<file path="config.mk">
export PLATFORM = asap7
export DESIGN_NAME = corr_readout_scheduler
export DESIGN_NICKNAME = d
export VERILOG_FILES = /design/src/rtl/corr_readout_scheduler.sv
export SDC_FILE = /design/constraint.sdc
export NUM_CORES = 1
export LEC_CHECK = 0
export BUFFER_PORTS_ARGS = -buffer_cell BUFx2_ASAP7_75t_R
export CAP_MARGIN = 10
export CORE_MARGIN = 1.2
export CORE_UTILIZATION = 65
export CORNER = WC
export CTS_CLUSTER_SIZE = 25
export DETAILED_ROUTE_END_ITERATION = 8
export PLACE_DENSITY = 0.87
export SLEW_MARGIN = 5
export SYNTH_ARGS = -nofsm -noshare
export SYNTH_HDL_FRONTEND = slang
export SYNTH_SLANG_ARGS = --single-unit
</file>
<file path="constraint.sdc">
# times in ps, capacitances in fF
create_clock -name clk -period 1270 [get_ports clk]
set_input_delay 127 -clock clk [delete_from_list [all_inputs] [get_ports clk]]
set_output_delay 127 -clock clk [all_outputs]
set_load 0.5 [all_outputs]
</file>
<file path="src/rtl/corr_readout_scheduler.sv">
`default_nettype none
// ============================================================================
//  Module      : corr_readout_scheduler
//  Description : Correlator sequencer. Clears the accumulator bank, runs an
//                integration window, freezes the accumulators, then reads
//                every baseline and streams a framed byte packet
//                (A5 header, MSB-first data bytes, XOR checksum) to a
//                byte-wide UART transmitter over a valid/ready handshake.
//  Revision    : 1.0 - initial release
// ============================================================================
module corr_readout_scheduler #(
    parameter int CLK_FREQUENCY = 50000000,
    parameter int RESOLUTION    = 12,
    parameter int NUM_INPUTS    = 10,
    parameter int INTEG_CYCLES  = 5000000,
    localparam int c_num_ch     = NUM_INPUTS * (NUM_INPUTS - 1) / 2,
    localparam int c_sel_w      = (c_num_ch > 1) ? $clog2(c_num_ch) : 1,
    localparam int c_nb         = (RESOLUTION + 7) / 8,
    localparam int c_byte_w     = c_nb * 8,
    localparam int c_idx_w      = (c_nb > 1) ? $clog2(c_nb) : 1,
    localparam int c_cnt_w      = $clog2(INTEG_CYCLES) + 1
) (
    input  logic                  clk,
    input  logic                  rst,
    input  logic                  i_enable,
    output logic                  o_acc_clear,
    output logic                  o_acc_hold,
    output logic [c_sel_w-1:0]    o_acc_sel,
    input  logic [RESOLUTION-1:0] i_acc_data,
    output logic [7:0]            o_tx_data,
    output logic                  o_tx_valid,
    input  logic                  i_tx_ready,
    output logic                  o_busy,
    output logic                  o_frame_done
);

    // Reject parameter sets that cannot form a valid window or clock.
    if (INTEG_CYCLES < 1 || CLK_FREQUENCY < 1 || NUM_INPUTS < 2) begin : g_param_check
        $error("corr_readout_scheduler: INTEG_CYCLES, CLK_FREQUENCY must be >= 1 and NUM_INPUTS >= 2");
    end

    typedef enum logic [2:0] {
        S_IDLE  = 3'd0,
        S_CLEAR = 3'd1,
        S_INTEG = 3'd2,
        S_HDR   = 3'd3,
        S_FETCH = 3'd4,
        S_BYTE  = 3'd5,
        S_CSUM  = 3'd6,
        S_DONE  = 3'd7
    } state_t;

    state_t                r_state;
    logic [c_cnt_w-1:0]    r_cnt;
    logic [c_sel_w-1:0]    r_sel;
    logic [c_idx_w-1:0]    r_idx;
    logic [c_byte_w-1:0]   r_shift;
    logic [7:0]            r_csum;

    logic                  w_xfer;
    logic [c_byte_w-1:0]   w_acc_ext;
    logic                  w_last_sel;

    // A byte moves only when both sides agree at the clock edge.
    assign w_xfer     = o_tx_valid & i_tx_ready;
    assign w_acc_ext  = c_byte_w'(i_acc_data);
    assign w_last_sel = (r_sel == c_sel_w'(c_num_ch - 1));
    assign o_acc_sel  = r_sel;

    // Frame sequencer: state, counters and all registered outputs.
    always_ff @(posedge clk) begin
        if (rst) begin
            r_state      <= S_IDLE;
            r_cnt        <= '0;
            r_sel        <= '0;
            r_idx        <= '0;
            r_shift      <= '0;
            r_csum       <= '0;
            o_acc_clear  <= 1'b0;
            o_acc_hold   <= 1'b0;
            o_tx_data    <= 8'h00;
            o_tx_valid   <= 1'b0;
            o_busy       <= 1'b0;
            o_frame_done <= 1'b0;
        end else begin
            // Single-cycle strobes default low; set only on state entry.
            o_acc_clear  <= 1'b0;
            o_frame_done <= 1'b0;

            case (r_state)
                S_IDLE: begin
                    if (i_enable) begin
                        r_state     <= S_CLEAR;
                        o_acc_clear <= 1'b1;
                        o_busy      <= 1'b1;
                    end
                end

                S_CLEAR: begin
                    r_cnt   <= c_cnt_w'(INTEG_CYCLES - 1);
                    r_state <= S_INTEG;
                end

                S_INTEG: begin
                    // Dropping enable abandons the window before anything is sent.
                    if (!i_enable) begin
                        r_state <= S_IDLE;
                        o_busy  <= 1'b0;
                    end else if (r_cnt == '0) begin
                        r_state    <= S_HDR;
                        o_acc_hold <= 1'b1;
                        o_tx_data  <= 8'hA5;
                        o_tx_valid <= 1'b1;
                    end else begin
                        r_cnt <= r_cnt - c_cnt_w'(1);
                    end
                end

                S_HDR: begin
                    if (w_xfer) begin
                        o_tx_valid <= 1'b0;
                        r_sel      <= '0;
                        r_csum     <= 8'h00;
                        r_state    <= S_FETCH;
                    end
                end

                S_FETCH: begin
                    // acc_sel settled last cycle, so acc_data is valid now.
                    o_tx_data  <= w_acc_ext[c_byte_w-1 -: 8];
                    r_shift    <= w_acc_ext << 8;
                    r_idx      <= c_idx_w'(c_nb - 1);
                    o_tx_valid <= 1'b1;
                    r_state    <= S_BYTE;
                end

                S_BYTE: begin
                    if (w_xfer) begin
                        r_csum <= r_csum ^ o_tx_data;
                        if (r_idx != '0) begin
                            r_idx     <= r_idx - c_idx_w'(1);
                            o_tx_data <= r_shift[c_byte_w-1 -: 8];
                            r_shift   <= r_shift << 8;
                        end else if (w_last_sel) begin
                            // Checksum includes the byte being accepted now.
                            o_tx_data <= r_csum ^ o_tx_data;
                            r_state   <= S_CSUM;
                        end else begin
                            r_sel      <= r_sel + c_sel_w'(1);
                            o_tx_valid <= 1'b0;
                            r_state    <= S_FETCH;
                        end
                    end
                end

                S_CSUM: begin
                    if (w_xfer) begin
                        o_tx_valid   <= 1'b0;
                        o_frame_done <= 1'b1;
                        r_state      <= S_DONE;
                    end
                end

                S_DONE: begin
                    o_acc_hold <= 1'b0;
                    if (i_enable) begin
                        r_state     <= S_CLEAR;
                        o_acc_clear <= 1'b1;
                    end else begin
                        r_state <= S_IDLE;
                        o_busy  <= 1'b0;
                    end
                end

                default: begin
                    r_state    <= S_IDLE;
                    o_tx_valid <= 1'b0;
                    o_acc_hold <= 1'b0;
                    o_busy     <= 1'b0;
                end
            endcase
        end
    end

endmodule
`default_nettype wire

</file>
# Word-level counts from Yosys, hierarchy flattened
# Index checks and enable logic that the tools add are counted.
# totals
regBits,71
inputBits,16
output_inout_bits,19
wordCells,111
# classes
addsub,3
n_eq_ne,22
muxes,46
bitwise,4
n_reduce_logical,24
# op_table
cell,count
8-bit 2-to-1 mux,7
24-bit 2-to-1 mux,2
24-bit case mux with 2 select lines,1
16-bit 2-to-1 mux,2
16-bit case mux with 2 select lines,1
24-bit logical NOT,1
6-bit 2-to-1 mux,4
3-bit case mux with 8 select lines,1
8-bit case mux with 3 select lines,1
24-bit by 1-bit subtractor with 24-bit output (second input constant),1
2-bit != test (second input constant),11
3-bit 2-to-1 mux,7
8-bit case mux with 2 select lines,1
3-bit AND reduction,5
1-bit 2-to-1 mux,13
3-bit equality test (second input constant),4
6-bit case mux with 2 select lines,1
5-bit AND reduction,2
2-bit nonzero test,5
2-bit OR reduction,5
8-bit bitwise XOR,1
7-bit AND reduction,1
6-bit by 1-bit adder with 6-bit output (second input constant),1
3-bit by 2-bit equality test with 1-bit output (second input constant),2
other kinds (15),19

# Logic depth before layout (Yosys ltp)
# Gate-level depths: netlist of run 1.
# depth
ltp_word,5
mapped_depth,10
depth_no_buf,6

# Least setup slack after synthesis of run 1
# Ideal clock, no wire load.
# synth_timing
path_kind,reg-to-reg
start,register r_state[2]
end,register r_cnt[4]
setup_time_ps,27.6
arrival_ps,446.1
required_ps,1242.4
slack_ps,796.3
path_stages_with_launch,10
n_path_buf,3
synth_period_minus_slack_ps,473.7
cell_sequence,DFFHQNx1 > INVx1 > OR4x1 > BUFx3 > OA21x2 > OA21x2 > BUFx3 > OAI21x1 > OA211x2 > BUFx2
# synth_via
elab_chain_cells,3
elab_cells_between_ends,7
classes_between,eq/ne: 4; mux: 1; reduce/logical: 2
# synth_lines
element,line_no,rtl
from (decl),53,state_t r_state;
from (signal assigned),73,r_state <= S_IDLE;
from (signal assigned),93,r_state <= S_CLEAR;
from (signal assigned),101,r_state <= S_INTEG;
3-bit by 2-bit equality test with 1-bit output / 3-bit by 1-bit equality test with 1-bit output (equally long branches),90,case (r_state)
2-bit != test (no line) / 2-bit nonzero test (equally long branches),--,
3-bit AND reduction (no line),--,
to (signal assigned),100,r_cnt <= c_cnt_w'(INTEG_CYCLES - 1);
to (signal assigned),115,r_cnt <= r_cnt - c_cnt_w'(1);
to (decl),54,logic [c_cnt_w-1:0] r_cnt;
# Several ways; a longest one is shown, not always the timed one.
# A chain may end at the register's enable or synchronous reset.

# Worst setup path in the final report of run 1
# layout_timing
start,register r_state[2]
end,register r_cnt[20]
# Same word-level chain as after synthesis.

==> results by group, run 1 <==
Placed design
  • Count of input and output buffers: 34
  • Placed cells: 509
  • HPWL after DPL: 693 µm
  • Final Wtd Congestion: 0.591
  • Setup WS pre-CTS: ~660 ps

Run
  • Max cap viols: 0

Global route
  • Overflow after GRT: 0
  • Vias in the first global route: 3608
  • Largest net degree at the start of global routing: 48
  • First-pass GRT wire length: approximately 1.6 mm
  • Tot GR Track Use: 8.96%

Floorplan
  • Die X: 11.6 µm
  • Die Ht: 11.6 µm
  • Core Region: 81.3 µm²
  • DIE AREA: 135 µm²
  • Initial Util: 68.0%
  • I/O pin cnt: 35
  • Cell Rows: 33

Timing
  • Peak Freq: 1600 MHz
  • Slew @ Worst Pin: roughly 230 ps
  • Max-slew headroom: 26.6%
  • Setup TNS: 0 ps
  • Clock Skew: 7.61 ps
  • Fin worst setup slack: 644 ps
  • Final Setup Violations: 0
  • Slew Limit Fails: 0
  • Crit path time final: between 600 and 700 ps
  • Final Hold Fails: 0
  • RSZ-0062 raised after global routing: no
  • Fin crit share: 49.3%

Clock tree
  • CTS tree: done
  • Clk root buf: BUFx2
  • Number of clock buffers inserted by TritonCTS: 9
  • Number of setup buffers added after CTS: 0
  • CTS Hold Bufs: 0
  • Clock Path Buffers: 2
  • Sink Count: 63
  • Post-CTS sizing: 0
  • Clk Latency, worst-skew pair: 93 ps
  • Clock transition at path regs: 46 ps
  • # H-tree levels: 3

Synthesis
  • Mean Syn Cell Area: about 0.12 µm²
  • Syn nets: 466
  • Synthesized cell area: 55.3 µm²
  • Syn Inst Count: 450
  • #FFs+latches synth: 63
  • Yosys Warn Count: 1
  • Synth cell types: 35
  • Register area share after synthesis: 33.2%

Layout
  • Final core occ: a little over two thirds
  • Area Overhead vs Synth: 3.88%
  • Fin cells: 523
  • Nets: 470
  • Register area: 18.4 µm²
  • Commonest non-fill, non-tap cell in the layout: DFFHQNx1
  • Most frequent cells in the layout: DFFHQNx1 (63), INVx1 (49), BUFx2 (45)
  • Area of the multi-input gates: 31.2 µm²
  • Share of cells above drive strength 1: between 30% and 40%
  • N_diodes: 0
  • Fill cells: 422

Routing
  • Detailed Routing Iterations Pass 1: 4
  • Via density: 7.50
  • Routed WL: 975 µm
  • Via Count: 3924
  • DRC Markers: 0
  • DRT M2 WL: between 300 and 400 µm
  • M4 wire length: roughly 85 µm
  • 1st-iter DRT viols: 104
  • Post-DRT Antenna Nets: 0
  • DR WL/cell: 1.86 µm
  • M3 WL: 471 µm

Worst setup path
  • Worst setup path startpoint: r_state[2]$_SDFFE_PP0P_
  • Crit Path Category: register to register
  • Arrival time of the worst setup path: ~700 ps
  • Reg2reg setup slack: 644 ps
  • RR Startpoint: r_state[2]$_SDFFE_PP0P_
  • Setup crit end kind: register
  • Worst flop-to-flop path endpoint: r_cnt[20]$_SDFFE_PP0P_
  • CP Data Required Time: 1341 ps
  • Reg2reg path depth: 5
  • Startpoint types: register
  • Crit Path Max Fanout: 19

Outcome
  • Status: finished, final reports clean

Pwr
  • Peak VDD IR: 0.989 mV
  • Leakage: 730 nW
  • Power per cell area: 3410 nW/µm²

Min path
  • Hold-critical path depth: 1
  • Hold_sp: r_cnt[23]$_SDFFE_PP0P_
  • Worst Hold End: r_cnt[23]$_SDFFE_PP0P_
  • Worst min path class: register to register
==> worst max-delay path, cell delays in order, from the launching register on <==
cell and delay, ps:
DFFHQNx1 163, INVx1 89, OR4x1 114, NOR2x1 130
AND3x1 71, AO221x1 31
==> through the flow <==
step,power [W],hold slack [ps],cell area [µm²]
after detailed placement,0.000171,87.3,56.2
after floorplan,0.000168,81.4,55.3
final,0.000196,87.8,57.4
after CTS,0.000195,87.2,57.4
after global placement,0.000169,87.3,56.2
after global routing,0.000203,80.9,57.4
==> cell families (layout without fill, tap and decap cells) <==
| group | after synthesis | count (layout) | share of synthesized area (%) |
|---|---|---|---|
| flip-flops | 63 | 63 | 33.2 |
| AO/OA/AOI/OAI | 122 | 122 | 25.5 |
| AND/OR/NAND/NOR | 159 | 159 | 26.9 |
| buffers and inverters | 92 | 99 | 10.4 |
| XOR/XNOR | 13 | 13 | 3.77 |
| adder cells (fa/ha/maj) | 1 | 1 | 0.237 |
==> area by class of cell <==
type / count / area share (%)
Multi-Input combinational cell: 295 / 54.3
Timing Repair Buffer: 35 / 4.44
Tap cell: 66 / 3.35
Clock buffer: 14 / 2.08
Sequential cell: 63 / 32.0
Inverter: 50 / 3.83
==> power breakdown <==
| group | leakage (nW) | internal, W | switching, W |
|---|---|---|---|
| Sequential | 165 | 0.0000623 | 0.0000117 |
| Clock | 17.0 | 0.0000106 | 0.0000154 |
| Combinational | 548 | 0.0000459 | 0.0000492 |
==> routing by layer <==
layer  GRT usage (%)  up-vias  share of wire, %
M1                 -     1574                 -
M2              21.1     2090                40
M3              17.2      226                48
M4              2.32       34               8.7
M5              3.10        0               3.0
M6                 0        0                 0
M7                 0        -                 0
==> synth_stat cells <==
library cell  count  area, µm²
OR5x1             3      0.350
NOR2x1           24       2.10
AOI211x1          7       1.22
AND2x2           27       2.36
XOR2x2            5      0.802
OA222x2           2      0.350
OAI22x1           3      0.437
NAND3x1           1      0.160
AND5x1            4      0.467
BUFx4f            1      0.117
OA21x2           29       2.96
AOI21x1          11       1.28
MAJx2             1      0.131
OR3x1            11      0.962
BUFx3             5      0.437
NAND2x2           1      0.146
AO221x1           5      0.729
AND4x1           12       1.22
AO32x1           10       1.17
AO21x1           19       1.66
OR2x2             9      0.787
AND4x2            5      0.583
DFFHQNx1         63       18.4
NAND2x1          23       2.01
OAI21x1          12       1.40
INVx1            50       2.19
BUFx2            31       2.26
OR2x4             1      0.117
AOI221x1          1      0.204
OA211x2          23       2.68
OR4x1             8      0.816
XNOR2x2           8       1.28
NOR3x1            2      0.321
AND3x1           28       2.45
BUFx6f            5      0.729
==> flip-flops by register name, summed over array words and instances (netlist names), 3 cells and up <==
| name | flops |
|---|---|
| r_cnt | 24 |
| o_tx_data | 8 |
| r_csum | 8 |
| r_shift | 8 |
| o_acc_sel | 6 |
| r_state | 3 |
==> how the worst max path moves through the flow <==
stage / slack (ps) / end / depth (start not counted)
floorplan: 796 / r_cnt[4]$_SDFFE_PP0P_ / 9
global placement: 667 / r_cnt[20]$_SDFFE_PP0P_ / 6
detailed placement: 659 / r_cnt[20]$_SDFFE_PP0P_ / 5
CTS: 654 / r_cnt[20]$_SDFFE_PP0P_ / 6
global route: 627 / r_cnt[15]$_SDFFE_PP0P_ / 5
finish: 644 / r_cnt[20]$_SDFFE_PP0P_ / 5
No activity file was read; power rests on OpenSTA's default activity.
==> run 2: changes to the inputs <==
--- a/config.mk
+++ b/config.mk
@@ -8,11 +8,11 @@
 export BUFFER_PORTS_ARGS = -buffer_cell BUFx2_ASAP7_75t_R
 export CAP_MARGIN = 10
 export CORE_MARGIN = 1.2
-export CORE_UTILIZATION = 65
+export CORE_UTILIZATION = 54
 export CORNER = WC
 export CTS_CLUSTER_SIZE = 25
 export DETAILED_ROUTE_END_ITERATION = 8
-export PLACE_DENSITY = 0.87
+export PLACE_DENSITY = 0.78
 export SLEW_MARGIN = 5
 export SYNTH_ARGS = -nofsm -noshare
 export SYNTH_HDL_FRONTEND = slang
==> constraint.sdc (replaced) <==
# times in ps, capacitances in fF
create_clock -name clk -period 550 [get_ports clk]
set_input_delay 55 -clock clk [delete_from_list [all_inputs] [get_ports clk]]
set_output_delay 55 -clock clk [all_outputs]
set_load 0.5 [all_outputs]
==> run 2 against run 1 <==
Sequential cell count is the same; sequential power grew 120%; core utilization down 10 points; clock power up 140%; via count up 0.59%; combinational power up 140%.
==> results by group, run 2 (synthesis results as in run 1) <==
Worst setup path
  • Startpoint types: register
  • Crit Path Max Fanout: 13 (-6)
  • Arrival time of the worst setup path: 608 ps (-90 ps)
  • Crit Path Category: register to register
  • Critical-path cell list: AND4x2, AND2x2, AND3x1, NOR2x1, BUFx6f, AO21x1, OA211x2
  • CP Data Required Time: 641 ps (-701 ps)
  • Worst flop-to-flop path endpoint: r_cnt[16]$_SDFFE_PP0P_
  • CP Depth: 7 (+2)
  • Worst setup path startpoint: r_cnt[2]$_SDFFE_PP0P_
  • CP peak stage delay: 113 ps (-49 ps)
  • Reg2reg path depth: 7 (+2)
  • CP top delay family: simple AND/OR/NAND/NOR gates
  • Worst setup endpoint: r_cnt[16]$_SDFFE_PP0P_
  • RR Startpoint: r_cnt[2]$_SDFFE_PP0P_
  • CP Buf/Inv Count: 1 (unchanged)
  • Slowest CP cell: DFFHQNx1
  • Setup crit end kind: register
  • Reg2reg setup slack: 33 ps (-611 ps)

Clock tree
  • Number of setup buffers added after CTS: 0 (unchanged)
  • Clk root buf: BUFx2
  • Post-CTS sizing: 0 (unchanged)
  • Sink Count: 63 (unchanged)
  • Number of clock buffers inserted by TritonCTS: 9 (unchanged)
  • CTS Hold Bufs: 0 (unchanged)
  • Clock transition at path regs: 47 ps (about the same)
  • CTS tree: done
  • # H-tree levels: 3 (unchanged)
  • Clk Latency, worst-skew pair: 94 ps (about the same)
  • Clock Path Buffers: 2 (unchanged)

Layout
  • Finished layout cell area: 58.7 µm² (+2.3%)
  • Most frequent cells in the layout: DFFHQNx1 (63), BUFx2 (57), INVx1 (49)
  • Register area: 18.4 µm² (unchanged)
  • Largest Register: r_cnt
  • Area Overhead vs Synth: 6.25%
  • Share of cells above drive strength 1: 37.0% (+1.8 points)
  • N_diodes: 0 (unchanged)
  • Area of the multi-input gates: 31.2 µm² (unchanged)
  • Nets: 483 (+2.8%)
  • Max reg flops: 24 (unchanged)
  • Fill cells: 516 (+22%)
  • Commonest non-fill, non-tap cell in the layout: DFFHQNx1

Timing
  • Slew @ Worst Pin: 248 ps (+13.0 ps)
  • Final Hold Fails: 0 (unchanged)
  • Peak Freq: 1930 MHz (+21%)
  • Fin crit share: 94.0% (+45 points)
  • Crit path time final: 517 ps (-109 ps)
  • Setup TNS: 0 ps (unchanged)
  • Final Setup Violations: 0 (unchanged)
  • Max-slew headroom: 22.5% (-4.1 points)
  • Clock Skew: 7.76 ps (+0.152 ps)
  • Slew Limit Fails: 0 (unchanged)
  • RSZ-0062 raised after global routing: no
  • Fin worst setup slack: 33.1 ps (-611 ps)

Placed design
  • Placed inst area: 57.5 µm² (+2.3%)
  • Setup WS pre-CTS: 45.7 ps (-613 ps)
  • Final Wtd Congestion: 0.546 (-7.5%)
  • HPWL after DPL: 718 µm (+3.6%)
  • Count of input and output buffers: 34 (unchanged)

Run
  • Max cap viols: 0 (unchanged)

Floorplan
  • Cell Rows: 36 (+9.1%)
  • Initial Util: 56.6% (-11 points)
  • DIE AREA: 157 µm² (+16%)
  • Die X: 12.5 µm (+7.7%)
  • Core Region: 97.6 µm² (+20%)
  • Die Ht: 12.5 µm (+7.7%)
  • I/O pin cnt: 35 (unchanged)

Global route
  • Tot GR Track Use: 8.21% (-0.75 points)
  • Overflow after GRT: 0 (unchanged)
  • First-pass GRT wire length: 1.67 mm (+3.1%)
  • Vias in the first global route: 3763 (+4.3%)
  • Largest net degree at the start of global routing: 48 (unchanged)

Pwr
  • Peak VDD IR: 2.42 mV (+150%)
  • Power per cell area: 7850 nW/µm² (+130%)
  • Pwr Total: 0.000461 W (+140%)
  • Leakage: 755 nW (+3.5%)

Min path
  • Worst min path class: input pin to register
  • Hold_sp: i_acc_data[2]

Routing
  • DRC Markers: 0 (unchanged)
  • Detailed Routing Iterations Pass 1: 4 (unchanged)
  • Post-DRT Antenna Nets: 0 (unchanged)
  • Via Count: 3947 (+0.59%)
  • Routed WL: 1.01 mm (+3.2%)
  • Via density: 7.28 (-2.9%)
  • 1st-iter DRT viols: 96 (-7.7%)
  • DR WL/cell: 1.86 µm (-0.44%)

Outcome
  • Status: finished, final reports clean
==> run 2: tightest hold or removal path: stages <==
cell,delay (ps)
BUFx2,23
AO32x1,33
AND2x2,27
==> run 2: routing by layer <==
layer / share of wire [%] / GRT usage [%] / routed length, µm / up-vias
M1: - / - / - / 1600
M2: 42 / 18.8 / 419 / 2118
M3: 48 / 16.1 / 480 / 198
M4: 7.6 / 2.20 / 76 / 31
M5: 2.9 / 3.02 / 29 / 0
M6: 0 / 0 / 0 / 0
M7: 0 / 0 / 0 / -
==> run 2: through the flow <==
| step | util, % | hold slack (ps) | instances |
|---|---|---|---|
| after global routing | 60.2 | 7.04 | 542 |
| after CTS | 60.2 | 14.3 | 542 |
| after floorplan | - | 81.4 | 450 |
| after global placement | 58.9 | 85.2 | 528 |
| final | 60.2 | 16.8 | 542 |
| after detailed placement | 58.9 | 87.2 | 528 |
==> run 2: worst min path at each step <==
stage	cells after the start	slack, ps	endpoint
floorplan	1	81	r_cnt[23]$_SDFFE_PP0P_
global placement	1	85	o_tx_valid$_SDFFE_PP0P_
detailed placement	1	87	o_tx_valid$_SDFFE_PP0P_
CTS	3	14	r_shift[14]$_SDFFE_PP0P_
global route	3	7	r_shift[8]$_SDFFE_PP0P_
finish	3	17	r_shift[10]$_SDFFE_PP0P_
==> run 2: area by class of cell <==
class                           count  area share [%]
Multi-Input combinational cell    295            53.1
Sequential cell                    63            31.3
Timing Repair Buffer               48            6.21
Inverter                           50            3.75
Tap cell                           72            3.57
Clock buffer                       14            2.11
==> run 2: report_power, final <==
part	switching (W)	leakage, nW	total [W]	internal, W
sequential	0.0000221	165	0.000166	0.000144
combinational	0.000120	572	0.000233	0.000112
clock	0.0000355	18.4	0.0000621	0.0000266
total	0.000178	755	0.000461	0.000283
==> run 3: changes to the inputs <==
--- a/config.mk
+++ b/config.mk
@@ -12,7 +12,9 @@
 export CORNER = WC
 export CTS_CLUSTER_SIZE = 25
 export DETAILED_ROUTE_END_ITERATION = 8
+export HOLD_SLACK_MARGIN = 8.0
 export PLACE_DENSITY = 0.78
+export RECOVER_POWER = 100
 export SLEW_MARGIN = 5
 export SYNTH_ARGS = -nofsm -noshare
 export SYNTH_HDL_FRONTEND = slang
==> run 3 against run 2 <==
Core utilization increased by 0.13 points; clock power hardly changed; power barely moved; sequential power about the same; sequential share of layout area down 0.070 points; register-to-register slack worse by 2 ps; global-route usage did not move; non-clock buffer count is 2 higher; first-iteration DRC count shrank 3.1%.
==> results by group, run 3 (synthesis results as in run 1) <==
Timing
  • Final Hold Fails: 0 (unchanged)
  • Setup TNS: 0 ps (unchanged)
  • Final Setup Violations: 0 (unchanged)
  • Peak Freq: 1930 MHz (-0.44%)
  • Slew Limit Fails: 0 (unchanged)
  • Fin crit share: 94.4% (+0.41 points)
  • Crit path time final: 519 ps (+2.26 ps)
  • Max-slew headroom: 22.8% (+0.31 points)
  • Clock Skew: 7.96 ps (+0.191 ps)
  • Fin worst setup slack: 30.9 ps (-2.26 ps)
  • RSZ-0062 raised after global routing: no
  • Slew @ Worst Pin: 247 ps (-0.989 ps)

Clock tree
  • CTS tree: done
  • Clock Path Buffers: 2 (unchanged)
  • Post-CTS sizing: 0 (unchanged)
  • Sink Count: 63 (unchanged)
  • Number of setup buffers added after CTS: 0 (unchanged)
  • Clk root buf: BUFx2
  • Number of clock buffers inserted by TritonCTS: 9 (unchanged)
  • Clock transition at path regs: 48 ps (about the same)
  • # H-tree levels: 3 (unchanged)
  • Clk Latency, worst-skew pair: 95 ps (about the same)

Routing
  • DRC Markers: 0 (unchanged)
  • DR WL/cell: 1.85 µm (about the same)
  • Post-DRT Antenna Nets: 0 (unchanged)
  • Via density: 7.32 (+0.47%)
  • Routed WL: 1.01 mm (+0.30%)
  • 1st-iter DRT viols: 93 (-3.1%)
  • Via Count: 3980 (+0.84%)
  • Detailed Routing Iterations Pass 1: 4 (unchanged)

Placed design
  • Count of input and output buffers: 34 (unchanged)
  • HPWL after DPL: 718 µm (unchanged)
  • Setup WS pre-CTS: 45.7 ps (unchanged)
  • Final Wtd Congestion: 0.546 (unchanged)

Global route
  • Tot GR Track Use: 8.21% (unchanged)
  • Overflow after GRT: 0 (unchanged)
  • Largest net degree at the start of global routing: 48 (unchanged)
  • Vias in the first global route: 3763 (unchanged)
  • First-pass GRT wire length: 1.67 mm (unchanged)

Worst setup path
  • Reg2reg path depth: 7 (unchanged)
  • Startpoint types: register
  • RR Startpoint: r_cnt[2]$_SDFFE_PP0P_
  • Reg2reg setup slack: 31 ps (-2 ps)
  • Crit Path Max Fanout: 13 (unchanged)
  • Setup crit end kind: register
  • Worst flop-to-flop path endpoint: r_cnt[16]$_SDFFE_PP0P_
  • Arrival time of the worst setup path: 610 ps (+2 ps)
  • CP Data Required Time: 641 ps (about the same)
  • Crit Path Category: register to register

Min path
  • Worst min path class: input pin to register
  • Hold-critical path depth: 3 (unchanged)
  • Worst Hold End: r_shift[13]$_SDFFE_PP0P_
  • Hold_sp: i_acc_data[5]

Pwr
  • Power per cell area: 7840 nW/µm² (-0.15%)
  • Leakage: 756 nW (+0.13%)
  • Peak VDD IR: 2.43 mV (+0.21%)

Floorplan
  • Die X: 12.5 µm (unchanged)
  • DIE AREA: 157 µm² (unchanged)
  • Cell Rows: 36 (unchanged)
  • Core Region: 97.6 µm² (unchanged)
  • I/O pin cnt: 35 (unchanged)
  • Die Ht: 12.5 µm (unchanged)
  • Initial Util: 56.6% (unchanged)

Layout
  • Register area: 18.4 µm² (unchanged)
  • N_diodes: 0 (unchanged)
  • Share of cells above drive strength 1: 37.1% (+0.055 points)
  • Commonest non-fill, non-tap cell in the layout: DFFHQNx1
  • Most frequent cells in the layout: DFFHQNx1 (63), BUFx2 (59), INVx1 (49)
  • Area Overhead vs Synth: 6.49%
  • Max reg flops: 24 (unchanged)
  • Fill cells: 515 (-0.19%)
  • Area of the multi-input gates: 31.2 µm² (about the same)
  • Largest Register: r_cnt
  • Nets: 485 (+0.41%)

Outcome
  • Status: finished, final reports clean

Run
  • Max cap viols: 0 (unchanged)
==> run 3: cell types whose count changed in the layout (fill, tap and decap cells not counted), sizes merged <==
cell and delta:
BUF +2
==> run 3: cell type report <==
cell class	count	area share, %
clock buffers	14	2.11
inverters	50	3.74
multi-input cells	295	52.9
flip-flops and latches	63	31.2
well taps	72	3.57
repair buffers	50	6.44
==> run 3: repair_timing <==
item,CTS,global route
endpoints found under the hold margin,0,2
hold buffers,0,2
endpoints found under the setup margin,0,0
==> run 3: worst max-delay path by stage <==
stage	startpoint	to	slack [ps]
CTS	r_cnt[2]$_SDFFE_PP0P_	r_cnt[16]$_SDFFE_PP0P_	39
detailed placement	r_cnt[18]$_SDFFE_PP0P_	r_cnt[16]$_SDFFE_PP0P_	46
global placement	r_cnt[18]$_SDFFE_PP0P_	r_cnt[16]$_SDFFE_PP0P_	58
global route	r_cnt[19]$_SDFFE_PP0P_	o_tx_data[0]$_SDFFE_PP0P_	23
floorplan	r_state[2]$_SDFFE_PP0P_	r_cnt[4]$_SDFFE_PP0P_	76
finish	r_cnt[2]$_SDFFE_PP0P_	r_cnt[16]$_SDFFE_PP0P_	31
==> run 3: power by group <==
| group | switching, W | internal [W] | total [W] | leakage [nW] |
|---|---|---|---|---|
| combinational | 0.000120 | 0.000112 | 0.000233 | 573 |
| sequential | 0.0000221 | 0.000144 | 0.000166 | 165 |
| clock | 0.0000356 | 0.0000266 | 0.0000622 | 18.4 |
==> run 3: routing by layer <==
layer,global-route usage [%],vias up,wire [µm]
M1,-,1604,-
M2,18.8,2138,414
M3,16.1,204,484
M4,2.20,34,81
M5,3.02,0,29
M6,0,0,0
M7,0,-,0
==> run 3: per-stage QoR <==
step | total power, W | cell area (µm²) | cells | hold slack [ps] | utilization, %
6_report | 0.000461 | 58.9 | 544 | 17.6 | 60.3
5_1_grt | 0.000478 | 58.9 | 544 | 8.86 | 60.3
4_1_cts | 0.000461 | 58.7 | 542 | 14.3 | 60.2
3_5_place_dp | 0.000402 | 57.5 | 528 | 87.2 | 58.9
3_3_place_gp | 0.000399 | 57.5 | 528 | 85.2 | 58.9
2_1_floorplan | 0.000388 | 55.3 | 450 | 81.4 | -
==> run 3: critical path: stages, from the launching register on <==
cell      delay (ps)
DFFHQNx1         114
AND4x2            84
AND2x2            50
AND3x1            60
NOR2x1            61
BUFx6f            57
AO21x1            34
OA211x2           52
